File: src/rtl/hazard_forward_unit.sv
// Hazard controller for the 5-stage RV32 pipeline: shadows EX/MEM/WB destination
// metadata, drives operand forwarding selects, load-use stalls and branch flushes.
module hazard_forward_unit #(
    parameter int REG_NUM_BITWIDTH = 5,
    parameter int CNT_BITWIDTH     = 16
) (
    input  logic                        clk,
    input  logic                        rst,
    input  logic                        id_valid,
    input  logic [REG_NUM_BITWIDTH-1:0] id_rs1,
    input  logic [REG_NUM_BITWIDTH-1:0] id_rs2,
    input  logic                        id_use_rs1,
    input  logic                        id_use_rs2,
    input  logic [REG_NUM_BITWIDTH-1:0] id_rd,
    input  logic                        id_regWrite,
    input  logic                        id_memRead,
    input  logic                        ex_branch_taken,
    output logic [1:0]                  forwardA,
    output logic [1:0]                  forwardB,
    output logic                        pc_write,
    output logic                        ifid_write,
    output logic                        ifid_flush,
    output logic                        idex_flush,
    output logic [CNT_BITWIDTH-1:0]     stall_count,
    output logic [CNT_BITWIDTH-1:0]     flush_count
);

    localparam logic [REG_NUM_BITWIDTH-1:0] REG_ZERO = '0;
    localparam logic [CNT_BITWIDTH-1:0]     CNT_MAX  = '1;
    localparam logic [CNT_BITWIDTH-1:0]     CNT_ONE  = CNT_BITWIDTH'(1);

    logic [REG_NUM_BITWIDTH-1:0] idex_rs1_q, idex_rs1_d;
    logic [REG_NUM_BITWIDTH-1:0] idex_rs2_q, idex_rs2_d;
    logic                        idex_use_rs1_q, idex_use_rs1_d;
    logic                        idex_use_rs2_q, idex_use_rs2_d;
    logic [REG_NUM_BITWIDTH-1:0] idex_rd_q, idex_rd_d;
    logic                        idex_reg_write_q, idex_reg_write_d;
    logic                        idex_mem_read_q, idex_mem_read_d;

    // A load's memRead only matters while it sits in EX, so later stages keep rd/regWrite.
    logic [REG_NUM_BITWIDTH-1:0] exmem_rd_q, exmem_rd_d;
    logic                        exmem_reg_write_q, exmem_reg_write_d;
    logic [REG_NUM_BITWIDTH-1:0] memwb_rd_q, memwb_rd_d;
    logic                        memwb_reg_write_q, memwb_reg_write_d;

    logic [CNT_BITWIDTH-1:0]     stall_count_q, stall_count_d;
    logic [CNT_BITWIDTH-1:0]     flush_count_q, flush_count_d;

    logic                        loaduse;
    logic [1:0]                  fwd_a;
    logic [1:0]                  fwd_b;

    assign loaduse = id_valid && idex_mem_read_q && (idex_rd_q != REG_ZERO) &&
                     ((id_use_rs1 && (id_rs1 == idex_rd_q)) ||
                      (id_use_rs2 && (id_rs2 == idex_rd_q)));

    // EX/MEM wins over MEM/WB so the youngest producer supplies the operand.
    always_comb begin
        fwd_a = 2'b00;
        fwd_b = 2'b00;
        if (exmem_reg_write_q && (exmem_rd_q != REG_ZERO) &&
            (exmem_rd_q == idex_rs1_q) && idex_use_rs1_q) begin
            fwd_a = 2'b10;
        end else if (memwb_reg_write_q && (memwb_rd_q != REG_ZERO) &&
                     (memwb_rd_q == idex_rs1_q) && idex_use_rs1_q) begin
            fwd_a = 2'b01;
        end
        if (exmem_reg_write_q && (exmem_rd_q != REG_ZERO) &&
            (exmem_rd_q == idex_rs2_q) && idex_use_rs2_q) begin
            fwd_b = 2'b10;
        end else if (memwb_reg_write_q && (memwb_rd_q != REG_ZERO) &&
                     (memwb_rd_q == idex_rs2_q) && idex_use_rs2_q) begin
            fwd_b = 2'b01;
        end
    end

    assign forwardA = fwd_a;
    assign forwardB = fwd_b;

    always_comb begin
        pc_write   = 1'b1;
        ifid_write = 1'b1;
        ifid_flush = 1'b0;
        idex_flush = 1'b0;
        if (!rst) begin
            if (ex_branch_taken) begin
                ifid_flush = 1'b1;
                idex_flush = 1'b1;
            end else if (loaduse) begin
                pc_write   = 1'b0;
                ifid_write = 1'b0;
                idex_flush = 1'b1;
            end
        end
    end

    always_comb begin
        idex_rs1_d        = id_rs1;
        idex_rs2_d        = id_rs2;
        idex_use_rs1_d    = id_use_rs1;
        idex_use_rs2_d    = id_use_rs2;
        idex_rd_d         = id_rd;
        idex_reg_write_d  = id_regWrite && id_valid;
        idex_mem_read_d   = id_memRead && id_valid;
        if (idex_flush) begin
            idex_rs1_d       = REG_ZERO;
            idex_rs2_d       = REG_ZERO;
            idex_use_rs1_d   = 1'b0;
            idex_use_rs2_d   = 1'b0;
            idex_rd_d        = REG_ZERO;
            idex_reg_write_d = 1'b0;
            idex_mem_read_d  = 1'b0;
        end

        exmem_rd_d        = idex_rd_q;
        exmem_reg_write_d = idex_reg_write_q;
        memwb_rd_d        = exmem_rd_q;
        memwb_reg_write_d = exmem_reg_write_q;

        stall_count_d = stall_count_q;
        flush_count_d = flush_count_q;
        if (ex_branch_taken) begin
            if (flush_count_q != CNT_MAX) flush_count_d = flush_count_q + CNT_ONE;
        end else if (loaduse) begin
            if (stall_count_q != CNT_MAX) stall_count_d = stall_count_q + CNT_ONE;
        end
    end

    always_ff @(posedge clk or posedge rst) begin
        if (rst) begin
            idex_rs1_q        <= '0;
            idex_rs2_q        <= '0;
            idex_use_rs1_q    <= 1'b0;
            idex_use_rs2_q    <= 1'b0;
            idex_rd_q         <= '0;
            idex_reg_write_q  <= 1'b0;
            idex_mem_read_q   <= 1'b0;
            exmem_rd_q        <= '0;
            exmem_reg_write_q <= 1'b0;
            memwb_rd_q        <= '0;
            memwb_reg_write_q <= 1'b0;
            stall_count_q     <= '0;
            flush_count_q     <= '0;
        end else begin
            idex_rs1_q        <= idex_rs1_d;
            idex_rs2_q        <= idex_rs2_d;
            idex_use_rs1_q    <= idex_use_rs1_d;
            idex_use_rs2_q    <= idex_use_rs2_d;
            idex_rd_q         <= idex_rd_d;
            idex_reg_write_q  <= idex_reg_write_d;
            idex_mem_read_q   <= idex_mem_read_d;
            exmem_rd_q        <= exmem_rd_d;
            exmem_reg_write_q <= exmem_reg_write_d;
            memwb_rd_q        <= memwb_rd_d;
            memwb_reg_write_q <= memwb_reg_write_d;
            stall_count_q     <= stall_count_d;
            flush_count_q     <= flush_count_d;
        end
    end

    assign stall_count = stall_count_q;
    assign flush_count = flush_count_q;

endmodule
File: config.mk
export PLATFORM = asap7
export DESIGN_NAME = hazard_forward_unit
export DESIGN_NICKNAME = d
export VERILOG_FILES = /design/src/rtl/hazard_forward_unit.sv
export SDC_FILE = /design/constraint.sdc
export NUM_CORES = 1
export LEC_CHECK = 0
export ABC_AREA = 1
export BUFFER_PORTS_ARGS = -buffer_cell BUFx2_ASAP7_75t_R
export CORE_AREA = 2.5 2.5 9.5 16.5
export CORNER = TC
export CTS_CLUSTER_SIZE = 40
export DETAILED_ROUTE_END_ITERATION = 7
export DIE_AREA = 0 0 12 19
export PLACE_DENSITY_LB_ADDON = 0.15
export SYNTH_ARGS = -nofsm -noshare
export SYNTH_HDL_FRONTEND = slang
export SYNTH_SLANG_ARGS = --single-unit
File: constraint.sdc
# times in ps, capacitances in fF
create_clock -name clk -period 629 [get_ports clk]
set_input_delay 125.8 -clock clk [delete_from_list [all_inputs] [get_ports clk]]
set_output_delay 125.8 -clock clk [all_outputs]
set_load 3 [all_outputs]
File: asap7_excerpts/config.mk
# Excerpt of asap7/config.mk
# The design's config.mk overrides what is set with ?=.
export DONT_USE_CELLS          = *x1p*_ASAP7* *xp*_ASAP7*
export DONT_USE_CELLS          += SDF* ICG*
export MIN_ROUTING_LAYER       ?= M2
export MIN_CLK_ROUTING_LAYER   ?= M4
export MAX_ROUTING_LAYER       ?= M7
File: asap7_excerpts/tech.lef
# Excerpt of asap7/lef/asap7_tech_1x_201209.lef
LAYER M1
  TYPE ROUTING ;
  DIRECTION VERTICAL ;
  PITCH 0.036 ;
  WIDTH 0.018 ;
END M1
LAYER M2
  TYPE ROUTING ;
  DIRECTION HORIZONTAL ;
  WIDTH 0.018 ;
  PITCH 0.045 0.036 ;
END M2
LAYER M3
  TYPE ROUTING ;
  DIRECTION VERTICAL ;
  PITCH 0.036 ;
  WIDTH 0.018 ;
END M3
LAYER M4
  TYPE ROUTING ;
  DIRECTION HORIZONTAL ;
  PITCH 0.048 ;
  WIDTH 0.024 ;
END M4
LAYER M5
  TYPE ROUTING ;
  DIRECTION VERTICAL ;
  PITCH 0.048 ;
  WIDTH 0.024 ;
END M5
LAYER M6
  TYPE ROUTING ;
  DIRECTION HORIZONTAL ;
  PITCH 0.064 ;
  WIDTH 0.032 ;
END M6
LAYER M7
  TYPE ROUTING ;
  DIRECTION VERTICAL ;
  PITCH 0.064 ;
  WIDTH 0.032 ;
  TYPE ROUTING ;
  DIRECTION VERTICAL ;
END M7
# Excerpt of asap7/lef/asap7sc7p5t_28_R_1x_220121a.lef
SITE asap7sc7p5t
  CLASS CORE ;
  SIZE 0.054 BY 0.270 ;
END asap7sc7p5t
File: asap7_excerpts/setRC.tcl
# Excerpt of asap7/setRC.tcl
# Resistance in kohm and capacitance in fF, per um of wire. Final timing uses extracted values instead.
set_layer_rc -layer M2 -resistance 4.62311E-02 -capacitance 1.84542E-01
set_layer_rc -layer M3 -resistance 3.63251E-02 -capacitance 1.53955E-01
set_layer_rc -layer M4 -resistance 2.03083E-02 -capacitance 1.89434E-01
set_layer_rc -layer M5 -resistance 1.93005E-02 -capacitance 1.71593E-01
set_layer_rc -layer M6 -resistance 1.18619E-02 -capacitance 1.76146E-01
set_layer_rc -layer M7 -resistance 1.25311E-02 -capacitance 1.47030E-01
set_wire_rc -signal -resistance 3.23151E-02 -capacitance 1.73323E-01
set_wire_rc -clock -resistance 5.13971E-02 -capacitance 1.44549E-01
File: asap7_excerpts/cells.lib
/* Excerpt of the cell library that the flow read, with its values unchanged. Cells: for some kinds
   of gate, the type with the most total area after synthesis of the first run. It also covers part
   of the worst setup path after synthesis of the first run. Some of that path's arcs have their
   delay table, in full. All files have the units and conditions of the first. Everything else is
   left out. */
/* asap7/lib/NLDM/asap7sc7p5t_INVBUF_RVT_TT_nldm_220122.lib.gz */
library (asap7sc7p5t_INVBUF_RVT_TT_nldm_211120) {
  delay_model : table_lookup;
  capacitive_load_unit (1,ff);
  leakage_power_unit : "1pW";
  time_unit : "1ps";
  voltage_unit : "1V";
  input_threshold_pct_fall : 50;
  input_threshold_pct_rise : 50;
  nom_temperature : 25;
  nom_voltage : 0.7;
  output_threshold_pct_fall : 50;
  output_threshold_pct_rise : 50;
  slew_lower_threshold_pct_fall : 10;
  slew_lower_threshold_pct_rise : 10;
  slew_upper_threshold_pct_fall : 90;
  slew_upper_threshold_pct_rise : 90;
  operating_conditions (PVT_0P7V_25C) {
    process : 1;
    temperature : 25;
    voltage : 0.7;
  }
  lu_table_template (delay_template_7x7_x1) {
    variable_1 : input_net_transition;
    variable_2 : total_output_net_capacitance;
  }
  cell (BUFx2_ASAP7_75t_R) {
    area : 0.0729;
    pin (Y) {
      direction : output;
      function : "A";
      max_capacitance : 92.16;
      timing () {
        related_pin : "A";
        timing_sense : positive_unate;
        timing_type : combinational;
        cell_rise (delay_template_7x7_x1) {
          index_1 ("5, 10, 20, 40, 80, 160, 320");
          index_2 ("1.44, 2.88, 5.76, 11.52, 23.04, 46.08, 92.16");
          values ( \
            "17.1391, 20.4947, 26.5415, 38.1179, 60.9729, 106.576, 197.685", \
            "18.9382, 22.2233, 28.3809, 39.8884, 62.7182, 108.327, 199.436", \
            "22.2077, 25.515, 31.5351, 43.0399, 65.9169, 111.526, 202.637", \
            "27.6291, 31.04, 37.1229, 48.6769, 71.4952, 117.088, 208.215", \
            "34.9755, 38.488, 44.615, 56.2311, 79.1033, 124.755, 215.846", \
            "44.65, 48.4698, 54.6971, 66.3408, 89.2373, 135.164, 226.117", \
            "56.8816, 61.3067, 67.9985, 79.7046, 102.412, 148.057, 239.265" \
          );
        }
      }
    }
    pin (A) {
      direction : input;
      capacitance : 0.534279;
    }
  }
  cell (INVx1_ASAP7_75t_R) {
    area : 0.04374;
    pin (Y) {
      direction : output;
      function : "!A";
      max_capacitance : 46.08;
      timing () {
        related_pin : "A";
        timing_sense : negative_unate;
        timing_type : combinational;
        cell_fall (delay_template_7x7_x1) {
          index_1 ("5, 10, 20, 40, 80, 160, 320");
          index_2 ("0.72, 1.44, 2.88, 5.76, 11.52, 23.04, 46.08");
          values ( \
            "6.00518, 8.39622, 13.0781, 22.4237, 41.1426, 78.379, 153.031", \
            "7.71302, 10.1596, 14.8368, 24.1492, 42.761, 80.0613, 154.617", \
            "10.1061, 13.3743, 18.4017, 27.697, 46.399, 83.5346, 158.105", \
            "13.269, 17.8226, 24.5832, 35.049, 53.655, 90.7296, 165.181", \
            "17.3575, 23.7179, 33.1966, 47.1425, 68.0362, 105.158, 179.514", \
            "22.5185, 31.2389, 44.3655, 63.7283, 92.1292, 134.491, 208.906", \
            "28.6074, 40.4989, 58.5851, 85.3283, 124.678, 182.428, 267.697" \
          );
        }
      }
    }
    pin (A) {
      direction : input;
      capacitance : 0.619928;
    }
  }
}
/* asap7/lib/NLDM/asap7sc7p5t_OA_RVT_TT_nldm_211120.lib.gz */
library (asap7sc7p5t_OA_RVT_TT_nldm_211120) {
  cell (OAI21x1_ASAP7_75t_R) {
    area : 0.11664;
    leakage_power () {
      value : 140.085;
    }
    pin (Y) {
      direction : output;
      function : "(!A1 * !A2) + (!B)";
      max_capacitance : 46.08;
    }
    pin (A1) {
      direction : input;
      capacitance : 1.1124;
    }
    pin (A2) {
      direction : input;
      capacitance : 0.952497;
    }
    pin (B) {
      direction : input;
      capacitance : 1.25069;
    }
  }
}
/* asap7/lib/NLDM/asap7sc7p5t_SEQ_RVT_TT_nldm_220123.lib */
library (asap7sc7p5t_SEQ_RVT_TT_nldm_220123) {
  cell (DFFASRHQNx1_ASAP7_75t_R) {
    area : 0.37908;
    leakage_power () {
      value : 288.555;
    }
    pin (QN) {
      direction : output;
      function : "IQN";
      max_capacitance : 46.08;
    }
    pin (CLK) {
      direction : input;
      capacitance : 0.462899;
    }
    pin (D) {
      direction : input;
      capacitance : 0.561679;
    }
    pin (RESETN) {
      direction : input;
      capacitance : 0.73979;
    }
    pin (SETN) {
      direction : input;
      capacitance : 1.07945;
    }
    ff (IQN,IQNN) {
      clear : "!SETN";
      clocked_on : "CLK";
      next_state : "!D";
      preset : "!RESETN";
    }
  }
}
/* asap7/lib/NLDM/asap7sc7p5t_SIMPLE_RVT_TT_nldm_211120.lib.gz */
library (asap7sc7p5t_SIMPLE_RVT_TT_nldm_211120) {
  lu_table_template (delay_template_7x7_x1) {
    variable_1 : input_net_transition;
    variable_2 : total_output_net_capacitance;
  }
  cell (AND2x2_ASAP7_75t_R) {
    area : 0.08748;
    leakage_power () {
      value : 149.786;
    }
    pin (Y) {
      direction : output;
      function : "(A * B)";
      max_capacitance : 92.16;
    }
    pin (A) {
      direction : input;
      capacitance : 0.483326;
    }
    pin (B) {
      direction : input;
      capacitance : 0.526322;
    }
  }
  cell (NAND2x1_ASAP7_75t_R) {
    area : 0.08748;
    pin (Y) {
      direction : output;
      function : "(!A) + (!B)";
      max_capacitance : 46.08;
      timing () {
        related_pin : "A";
        timing_sense : negative_unate;
        timing_type : combinational;
        cell_rise (delay_template_7x7_x1) {
          index_1 ("5, 10, 20, 40, 80, 160, 320");
          index_2 ("0.72, 1.44, 2.88, 5.76, 11.52, 23.04, 46.08");
          values ( \
            "10.3771, 13.3413, 19.1228, 30.5845, 53.379, 98.8811, 189.833", \
            "12.0925, 15.154, 20.9162, 32.3863, 55.2153, 100.62, 191.583", \
            "15.7507, 18.7545, 24.5881, 36.0576, 58.8838, 104.254, 195.214", \
            "21.3315, 25.3203, 32.1452, 43.7216, 66.2966, 111.945, 202.613", \
            "29.1912, 34.8475, 43.9521, 58.3469, 81.6269, 126.7, 217.199", \
            "40.4332, 48.1528, 60.5689, 80.4883, 110.823, 157.212, 247.532", \
            "57.4361, 67.6185, 84.5849, 111.54, 153.242, 214.379, 309.309" \
          );
        }
      }
    }
    pin (A) {
      direction : input;
      capacitance : 0.990183;
    }
    pin (B) {
      direction : input;
      capacitance : 0.990331;
    }
  }
  cell (NOR2x1_ASAP7_75t_R) {
    area : 0.08748;
    leakage_power () {
      value : 82.0628;
    }
    pin (Y) {
      direction : output;
      function : "(!A * !B)";
      max_capacitance : 46.08;
    }
    pin (A) {
      direction : input;
      capacitance : 1.00136;
    }
    pin (B) {
      direction : input;
      capacitance : 1.01718;
    }
  }
  cell (XOR2x2_ASAP7_75t_R) {
    area : 0.16038;
    leakage_power () {
      value : 239.295;
    }
    pin (Y) {
      direction : output;
      function : "(A * !B) + (!A * B)";
      max_capacitance : 92.16;
    }
    pin (A) {
      direction : input;
      capacitance : 0.920837;
    }
    pin (B) {
      direction : input;
      capacitance : 0.972031;
    }
  }
}
Use of the excerpt's cells after synthesis of the first run
Cells by type: DFFASRHQNx1 (number 63, area of all instances 23.882 um^2); XOR2x2 (number 46, area of all instances 7.377 um^2); OAI21x1 (number 40, area of all instances 4.666 um^2); NOR2x1 (number 27, area of all instances 2.362 um^2); AND2x2 (number 22, area of all instances 1.925 um^2); NAND2x1 (number 21, area of all instances 1.837 um^2); INVx1 (number 41, area of all instances 1.793 um^2); BUFx2 (number 2, area of all instances 0.146 um^2); types not in the excerpt (28) (number 82, area of all instances 9.652 um^2); total (number 344, area of all instances 53.640 um^2).

Cell delays on the worst setup path before layout of the first run
No wires, ideal clock.

Path type: input -> output. Input arrival: 125.8 ps.

Arcs: INVx1 (arc A -> Y, transitions rise -> fall, input slew 0.0 ps, load 47.98 fF, arc delay 157.6 ps); NAND2x1 (arc A -> Y, transitions fall -> rise, input slew 320.4 ps, load 3.53 fF, arc delay 90.8 ps); BUFx2 (arc A -> Y, transitions rise -> rise, input slew 99.8 ps, load 3.00 fF, arc delay 41.2 ps).

Arrival time: 415.4 ps. Data required time: 503.2 ps. Path slack: 87.8 ps.

==> results by group, run 1 <==
Outcome
  – Status: complete, no violations

CTS
  – CTS Root Cell: BUFx4
  – Sinks on Clock Net: 63
  – Reg clk slew, reported paths: 22 ps
  – Longest Clk Path Bufs: 2
  – CTS H-tree depth: 3
  – Post-CTS Setup Bufs: 0
  – Post_cts resized: 0
  – TritonCTS clock tree: done
  – CTS Buf Count: 9
  – Hold-fix buffers, CTS: 0
  – Clock latency on the worst-skew pair: 62 ps

Power
  – Sequential share of power: 39.2%
  – Clock share of power: 28.6%
  – Comb power frac: 32.2%
  – Switching Power: 0.1159 mW
  – P_int: 0.2193 mW
  – Leak: 44.75 nW
  – Sw Share: 34.57%
  – PD cells: 5148 mW/mm2
  – Maximum vdd ir drop: 0.001298 V

STA
  – Final setup viols: 0
  – Final total negative setup slack: 0 ps
  – RSZ-0062 raised after global routing: false
  – Fin. Hold Viols: 0
  – Achievable clock frequency: 2.015 GHz
  – Actual slew at the worst max-slew pin: 191.9 ps
  – Post-route minimum period: 496.4 ps
  – Relative slew margins: 40.04%
  – Final Max Slew Viols: 0
  – Clock skew: 5.103 ps
  – Crit share post-route: 78.92%

Setup path
  – Critical Path Max Stage Delay: 82 ps
  – Critical path required time: 503 ps
  – Max FO, Critical Path: 13
  – Crit-path cells: XOR2x2 > AND3x1 > NAND2x1 > AOI21x1 > NAND2x1 > BUFx3 > INVx1 > NAND2x1 > BUFx2
  – WS Path Type: reg -> out
  – Critical Path Sink Type: output port
  – Max stage delay cell, worst path: DFFASRHQNx1
  – Worst EP arrival: 371 ps
  – Critical Path Source Type: register
  – Most frequent CP cell: NAND2x1

Drt
  – WL M2: 277 um
  – WL/cell: 1.827 um
  – Vias: 3,314
  – First-pass DRT Iterations: 4
  – DRC: 0
  – Routed WL: 1.056 mm
  – M4 wire len: 109 um
  – DRT iter0 DRCs: 62
  – Routed M3 length: 605 um
  – Avg Vias per Cell: 5.734
  – Antenna viol nets, final: 0

Layout
  – Final Net Count: 495
  – Area grow syn2layout: 21.42%
  – Fin util: 68.43%
  – Ant. Diodes: 0
  – Non-Filler Instances: 578
  – Ratio of cells with drive above 1 in the final layout: 37.39%
  – Filler cells: 536

Floorplan
  – Die X: 12 um
  – I/O pins: 63
  – CORE AREA: 95.18 um2
  – Row count: 51
  – Initial core utilization: 56.36%
  – Die area: 228.0 um2
  – Die Height: 19 um

Synthesis
  – Avg Cell Area, Syn: 0.1559 um2
  – Compound-cell area share of the yosys netlist: 11.96%
  – Largest family of logic cells by synthesized area: simple AND/OR/NAND/NOR gates
  – Post-synthesis xor/xnor area fraction: 15.28%
  – Post-synthesis sequential area ratio: 44.52%
  – Post-Syn Instances: 344
  – Post-synthesis cell type count: 36
  – Asr flop ratio synth: 100.0%
  – Flop and latch count out of synthesis: 63
  – Synth Flop Type: DFFASRHQNx1
  – Adder-Cell Fraction of Synth Area: 0%
  – Syn. warnings: 1
  – Syn Std Cell Area: 53.64 um2
  – Simple-Gate Fraction of Synth Area: 21.58%

Global routing
  – Largest net degree at the start of global routing: 64
  – First-pass GRT wire length: 1.675 mm
  – Gr usage total: 5.770%
  – Total gr overflow: 0
  – Vias in the first global route: 3,394

Placement
  – Inst Count DP: 563
  – GPL Wtd Cong: 0.5620
  – I/O Buffers: 62
  – HPWL Detailed: 887.4 um

Worst hold path
  – Hold crit path type: reg -> reg

Flow run
  – Number of max-cap violations: 0
## cell type report
| type | instances | area [um2] | share of cell area [%] |
|---|---|---|---|
| clock buffer | 14 | 1.852 | 2.843 |
| tie | 63 | 2.756 | 4.231 |
| sequential | 63 | 23.88 | 36.67 |
| clock inverter | 1 | 0.08748 | 0.1343 |
| tap | 102 | 2.974 | 4.567 |
| inverter | 55 | 2.697 | 4.141 |
| multi-input combinational | 216 | 26.19 | 40.21 |
| timing repair buffer | 64 | 4.695 | 7.208 |
## path summary, 6_finish.rpt
path / cells past startpoint / to / slack, ps / startpoint
worst max-delay path: 9 / pc_write / 133 / exmem_rd_d[3]
worst min-delay path: 1 / exmem_reg_write_q / 47 / exmem_reg_write_d
worst max register to register: 8 / stall_count[9] / 281 / stall_count[1]
worst min register to register: 1 / exmem_reg_write_q / 47 / exmem_reg_write_d
max in group asynchronous: 3 / idex_rs1_q[1] / 453 / rst
min in group asynchronous: 3 / flush_count[12] / 126 / rst
## worst max-delay path, delay by kind of cell, from the launching register on
kind | cells | cell delay, ps
simple gates | 4 | 67
compound gates | 1 | 17
buf+inv | 3 | 99
xor+xnor | 1 | 39
flops | 1 | 82
## registers in the layout, indices dropped and copies added, names as in the netlist
| name | cells |
|---|---|
| idex_rs1_q | 5 |
| exmem_reg_write_d | 1 |
| exmem_rd_q | 5 |
| idex_use_rs2_q | 1 |
| memwb_rd_q | 5 |
| flush_count | 16 |
| idex_mem_read_q | 1 |
| stall_count | 16 |
| exmem_rd_d | 5 |
| exmem_reg_write_q | 1 |
| idex_rs2_q | 5 |
| idex_use_rs1_q | 1 |
| memwb_reg_write_q | 1 |
## cell usage in the layout (no fill, tap or decap), drive strengths merged, types with 6 or more instances in the layout
cell | synthesis | final
AND2 | 22 | 22
XOR2 | 47 | 47
NOR3 | 6 | 6
TIEHI | 1 | 63
OAI21 | 40 | 40
INV | 55 | 56
AND3 | 10 | 10
NOR2 | 30 | 30
NAND3 | 7 | 7
BUF | 9 | 78
DFFASRHQN | 63 | 63
NAND2 | 22 | 22
## cells in the mapped netlist, types with 2 or more instances
cell type	n	area share [%]
AND2x2	22	3.6
AND3x1	9	1.5
AND4x1	5	0.95
AND5x1	2	0.43
AO21x1	5	0.82
AOI211x1	2	0.65
AOI21x1	4	0.87
BUFx2	2	0.27
BUFx3	5	0.82
DFFASRHQNx1	63	45
INVx1	41	3.3
INVx2	12	1.3
NAND2x1	21	3.4
NAND3x1	5	1.5
NAND3x2	2	1.1
NOR2x1	27	4.4
NOR2x2	3	0.82
NOR3x1	4	1.2
NOR3x2	2	1.1
OA21x2	2	0.38
OAI21x1	40	8.7
OAI22x1	2	0.54
OR3x1	2	0.33
OR5x1	2	0.43
XNOR2x2	4	1.2
XOR2x2	46	14
## power by group through the flow
stage	combinational (mW)	clock, mW	sequential [mW]
2_1_floorplan	0.0854	0	0.131
3_3_place_gp	0.108	0	0.134
3_5_place_dp	0.109	0	0.134
4_1_cts	0.109	0.0969	0.132
5_1_grt	0.113	0.101	0.133
6_report	0.108	0.0958	0.132
## stage by stage
stage / power (mW) / hold WS (ps) / area [um2] / setup WS (ps)
floorplan: 0.2165 / 46.63 / 56.35 / 87.82
global placement: 0.2417 / 49.84 / 63.19 / 147.4
detailed placement: 0.2429 / 49.75 / 63.19 / 143.2
CTS: 0.3376 / 47.25 / 65.13 / 132.7
global route: 0.3471 / 47.68 / 65.13 / 119.0
finish: 0.3353 / 46.63 / 65.13 / 132.6
## per-layer routing
layer  global-route usage, %  part of all wire (%)  vias up
M1                         -                     -     1267
M2                     8.433                    26     1850
M3                     13.54                    57      153
M4                     3.305                    10       44
M5                     2.673                   6.0        0
M6                         0                     0        0
M7                         0                     0        -
## cell families after synthesis
| logic type | count (synthesis) |
|---|---|
| other | 1 |
| DFF | 63 |
| buffers and inverters | 64 |
| xor gates and xnor gates | 51 |
| and+or+nand+nor | 110 |
| AOI/OAI and AO/OA | 55 |
(Power assumes the default switching activity.)
==> run 2, diff against run 1 <==
==> constraint.sdc (replaced) <==
# times in ps, capacitances in fF
create_clock -name clk -period 520 [get_ports clk]
set_input_delay 104 -clock clk [delete_from_list [all_inputs] [get_ports clk]]
set_output_delay 104 -clock clk [all_outputs]
set_load 3 [all_outputs]
==> results by group, run 2 (synthesis gave the netlist of run 1 again) <==
Global routing
  – Total gr overflow: 0 (unchanged)
  – Gr usage total: 5.732% (-0.038 points)
  – Largest net degree at the start of global routing: 64 (unchanged)
  – First-pass GRT wire length: 1.661 mm (-0.84%)
  – Vias in the first global route: 3,439 (+1.3%)

Power
  – Sequential share of power: 41.6% (+2.4 points)
  – Clock share of power: 24.3% (-4.3 points)
  – Switching Power: 0.1470 mW (+27%)
  – Comb power frac: 34.1% (+1.9 points)
  – P_int: 0.2353 mW (+7.3%)
  – Sw Share: 38.45% (+3.9 points)
  – Leak: 43.98 nW (-1.7%)
  – Maximum vdd ir drop: 0.001388 V (+6.9%)
  – PD cells: 5911 mW/mm2 (+15%)

Setup path
  – Critical Path Source Type: register
  – WS Path Type: reg -> out
  – Critical path required time: 416 ps (-87 ps)
  – Worst EP arrival: 330 ps (-41 ps)
  – Critical Path Sink Type: output port
  – Max FO, Critical Path: 6 (-7)

Drt
  – WL/cell: 1.807 um (-1.1%)
  – DRC: 0 (unchanged)
  – First-pass DRT Iterations: 4 (unchanged)
  – Avg Vias per Cell: 5.653 (-1.4%)
  – DRT iter0 DRCs: 43 (-31%)
  – Routed WL: 1.046 mm (-0.95%)
  – Vias: 3,273 (-1.2%)
  – WL M2: 290 um (+4.7%)
  – M4 wire len: 99 um (-9.2%)
  – Routed M3 length: 577 um (-4.6%)
  – Antenna viol nets, final: 0 (unchanged)

Worst hold path
  – Hold crit path type: reg -> reg

CTS
  – Longest Clk Path Bufs: 2 (unchanged)
  – Sinks on Clock Net: 63 (unchanged)
  – Post-CTS Setup Bufs: 0 (unchanged)
  – Clock latency on the worst-skew pair: 62 ps (about the same)
  – CTS Buf Count: 9 (unchanged)
  – Reg clk slew, reported paths: 22 ps (about the same)
  – CTS H-tree depth: 3 (unchanged)
  – TritonCTS clock tree: done
  – Hold-fix buffers, CTS: 0 (unchanged)
  – CTS Root Cell: BUFx4
  – Post_cts resized: 0 (unchanged)

Placement
  – GPL Wtd Cong: 0.5799 (+3.2%)
  – HPWL Detailed: 870.9 um (-1.9%)
  – I/O Buffers: 62 (unchanged)
  – Placement Cell Area: 63.19 um2 (unchanged)

Floorplan
  – I/O pins: 63 (unchanged)
  – Die area: 228.0 um2 (unchanged)
  – Initial core utilization: 56.36% (unchanged)
  – Row count: 51 (unchanged)
  – Die X: 12 um (unchanged)
  – CORE AREA: 95.18 um2 (unchanged)
  – Die Height: 19 um (unchanged)

STA
  – Achievable clock frequency: 2.306 GHz
  – Actual slew at the worst max-slew pin: 195.6 ps (+3.717 ps)
  – Crit share post-route: 83.41%
  – Final total negative setup slack: 0 ps (unchanged)
  – Post-route minimum period: 433.7 ps
  – Fin. Hold Viols: 0 (unchanged)
  – Relative slew margins: 38.88% (-1.2 points)
  – Clock skew: 4.190 ps (-0.9123 ps)
  – Final Max Slew Viols: 0 (unchanged)
  – Final setup viols: 0 (unchanged)
  – RSZ-0062 raised after global routing: false

Layout
  – Design area: 64.69 um2 (-0.67%)
  – Ant. Diodes: 0 (unchanged)
  – Ratio of cells with drive above 1 in the final layout: 37.53% (+0.13 points)
  – Final Net Count: 495 (unchanged)
  – Area grow syn2layout: 20.60%
  – Most frequent cells in the layout: DFFASRHQNx1, TIEHIx1, BUFx2

Outcome
  – Status: complete, no violations

Flow run
  – Number of max-cap violations: 0 (unchanged)
[run 2: cell types whose count changed in the layout (fill, tap and decap cells not counted), sizes merged]
cell  change
BUF       -5
INV       +6
[run 2: critical path, stage by stage (launching register included)]
cell	delay, ps
DFFASRHQNx1	82
XOR2x2	43
AND3x1	26
NAND2x1	14
AOI21x1	17
AO21x1	46
BUFx2	38
[run 2: cell type report]
| type | instances | area [um2] |
|---|---|---|
| Sequential cell | 63 | 23.88 |
| Multi-Input combinational cell | 216 | 26.19 |
| Fill cell | 536 | 30.49 |
| Clock inverter | 7 | 0.5832 |
| Clock buffer | 9 | 0.9185 |
| Tap cell | 102 | 2.974 |
| Timing Repair Buffer | 64 | 4.695 |
| Inverter | 55 | 2.697 |
| Tie cell | 63 | 2.756 |
[run 2: layer usage]
layer / vias to the layer above / share of wire (%) / track usage (%)
M1: 1268 / - / -
M2: 1795 / 28 / 8.263
M3: 156 / 55 / 13.25
M4: 54 / 9.5 / 2.945
M5: 0 / 7.6 / 3.402
M6: 0 / 0 / 0
M7: - / 0 / 0
[run 2: worst paths after layout]
kind | from | endpoint | slack [ps] | cells after the start
worst max-delay path | exmem_rd_d[3] | idex_flush | 86 | 6
worst min-delay path | exmem_reg_write_d | exmem_reg_write_q | 44 | 1
worst max register to register | stall_count[1] | stall_count[12] | 168 | 8
worst min register to register | exmem_reg_write_d | exmem_reg_write_q | 44 | 1
max in group asynchronous | rst | flush_count[8] | 363 | 3
min in group asynchronous | rst | flush_count[11] | 101 | 3
[run 2: power groups by stage]
stage | sequential [mW] | clock [mW] | combinational, mW
2_1_floorplan | 0.159 | 0 | 0.103
3_3_place_gp | 0.162 | 0 | 0.130
3_5_place_dp | 0.162 | 0 | 0.132
4_1_cts | 0.159 | 0.0946 | 0.132
5_1_grt | 0.161 | 0.0997 | 0.137
6_report | 0.159 | 0.0931 | 0.130
[run 2: through the flow]
stage	setup WS (ps)	utilization [%]	total power [mW]	std cells	hold WS, ps
after floorplan	22.42	-	0.2618	406	46.63
after global placement	120.8	66.39	0.2919	563	47.27
after detailed placement	118.8	66.39	0.2937	563	47.43
after CTS	84.19	67.97	0.3856	579	44.65
after global routing	74.98	67.97	0.3975	579	46.05
final	86.29	67.97	0.3824	579	44.11
==> run 3, diff against run 2 <==
==> constraint.sdc (replaced) <==
# times in ps, capacitances in fF
create_clock -name clk -period 400 [get_ports clk]
set_input_delay 80 -clock clk [delete_from_list [all_inputs] [get_ports clk]]
set_output_delay 80 -clock clk [all_outputs]
set_load 3 [all_outputs]
==> results by group, run 3 (synthesis gave the netlist of run 1 again) <==
Global routing
  – Vias in the first global route: 3,377 (-1.8%)
  – Total gr overflow: 0 (unchanged)
  – Gr usage total: 5.758% (+0.025 points)
  – Largest net degree at the start of global routing: 36 (-44%)
  – First-pass GRT wire length: 1.680 mm (+1.1%)

STA
  – Achievable clock frequency: 2.559 GHz
  – Final total negative setup slack: 0 ps (unchanged)
  – Final Max Slew Viols: 0 (unchanged)
  – Min setup slack post-route: 9.148 ps (-77.14 ps)
  – Fin. Hold Viols: 0 (unchanged)
  – Final setup viols: 0 (unchanged)
  – Post-route minimum period: 390.9 ps
  – Actual slew at the worst max-slew pin: 128.2 ps (-67.41 ps)
  – Min Hold Slack: 24.19 ps (-19.93 ps)
  – Clock skew: 3.716 ps (-0.4744 ps)
  – RSZ-0062 raised after global routing: true
  – Crit share post-route: 97.71%
  – Relative slew margins: 59.94% (+21 points)

Setup path
  – Critical Path Source Type: register
  – Reg2reg setup slack: 53 ps (-115 ps)
  – Worst Setup SP: exmem_rd_d[4]
  – Critical path required time: 320 ps (-96 ps)
  – Critical Path Sink Type: output port
  – R2r endpoint: stall_count[9]
  – Depth of the most critical reg-to-reg path: 8 (unchanged)
  – Worst EP arrival: 311 ps (-19 ps)
  – WS Path Type: reg -> out
  – Max FO, Critical Path: 5 (-1)
  – Critical R2R Launch: stall_count[1]

Floorplan
  – Row count: 51 (unchanged)
  – Initial core utilization: 56.36% (unchanged)
  – I/O pins: 63 (unchanged)
  – Die area: 228.0 um2 (unchanged)
  – CORE AREA: 95.18 um2 (unchanged)
  – Die Height: 19 um (unchanged)
  – Die X: 12 um (unchanged)

Layout
  – Most frequent cells in the layout: DFFASRHQNx1, TIEHIx1, BUFx2
  – Ant. Diodes: 0 (unchanged)
  – Fin util: 69.15% (+1.2 points)
  – Area grow syn2layout: 22.70%
  – Ratio of cells with drive above 1 in the final layout: 38.64% (+1.1 points)
  – Filler cells: 514 (-4.1%)
  – Final Net Count: 502 (+1.4%)

Placement
  – GPL Wtd Cong: 0.5920 (+2.1%)
  – I/O Buffers: 62 (unchanged)
  – HPWL Detailed: 875.5 um (+0.53%)
  – Pre-CTS setup slack: 42.61 ps (-76.17 ps)

Flow run
  – Number of max-cap violations: 0 (unchanged)

Drt
  – Antenna viol nets, final: 0 (unchanged)
  – First-pass DRT Iterations: 3 (-1)
  – Vias: 3,326 (+1.6%)
  – DRC: 0 (unchanged)
  – Routed WL: 1.047 mm (about the same)
  – DRT iter0 DRCs: 45 (+4.7%)
  – Avg Vias per Cell: 5.676 (+0.41%)
  – WL/cell: 1.787 um (-1.1%)

Worst hold path
  – Hold crit path type: in -> async

CTS
  – Longest Clk Path Bufs: 2 (unchanged)
  – Sinks on Clock Net: 63 (unchanged)
  – TritonCTS clock tree: done
  – CTS H-tree depth: 3 (unchanged)
  – Reg clk slew, reported paths: 21 ps (about the same)
  – CTS Buf Count: 9 (unchanged)
  – Clock latency on the worst-skew pair: 61 ps (about the same)
  – Hold-fix buffers, CTS: 0 (unchanged)
  – CTS Root Cell: BUFx4

Power
  – Leak: 45.95 nW (+4.5%)
  – Total power: 0.5319 mW (+39%)
  – Maximum vdd ir drop: 0.002171 V (+56%)
  – PD cells: 8081 mW/mm2 (+37%)

Outcome
  – Status: complete, no violations
-- run 3: what timing repair did --
action / in CTS / in global routing
setup buffers: 3 / 1
setup endpoints to repair: 2 / 2
gates cloned: 0 / 0
resized for setup: 1 / 2
pin swaps: 0 / 2
endpoints found under the hold margin: 0 / 0
-- run 3: report_power, final --
group	total, mW	leakage (nW)	internal [mW]	switching, mW
logic	0.173	32.8	0.0814	0.0918
clock network	0.153	2.56	0.0851	0.0681
registers	0.205	10.6	0.177	0.0281
total	0.532	46.0	0.344	0.188
-- run 3: per-stage QoR --
step	area (um2)	instances
final	65.81	586
after global routing	65.81	586
after CTS	65.70	585
after detailed placement	63.45	566
after global placement	63.45	566
after floorplan	56.37	406
-- run 3: cell type report --
| class | instances | area (um2) | area share, % |
|---|---|---|---|
| Sequential cell | 63 | 23.88 | 36.29 |
| Clock buffer | 13 | 1.735 | 2.636 |
| Tap cell | 102 | 2.974 | 4.519 |
| Clock inverter | 3 | 0.2333 | 0.3545 |
| Timing Repair Buffer | 71 | 5.336 | 8.108 |
| Tie cell | 63 | 2.756 | 4.187 |
| Inverter | 55 | 2.712 | 4.121 |
| Multi-Input combinational cell | 216 | 26.19 | 39.79 |
-- run 3: how the worst max path moves through the flow --
stage / endpoint / slack (ps) / cells past startpoint
finish: pc_write / 9 / 8
detailed placement: stall_count[10] / 43 / 10
global placement: stall_count[11] / 44 / 10
global route: ifid_write / -3 / 8
CTS: pc_write / 2 / 8
floorplan: pc_write / 51 / 8
-- run 3: critical path: stages, from the launching register on --
cell	delay (ps)
DFFASRHQNx1	78
XOR2x2	46
AND3x1	26
NAND2x1	12
AOI21x1	17
NAND2x1	17
INVx2	15
NAND2x1	12
BUFx3	23
-- run 3: metal layers --
layer / vias to the layer above / wire, um / track usage (%)
M2: 1838 / 282 / 8.986
M3: 162 / 592 / 13.23
M7: - / 0 / 0
M6: 0 / 0 / 0
M1: 1282 / - / -
M5: 0 / 59 / 2.551
M4: 44 / 112 / 3.134
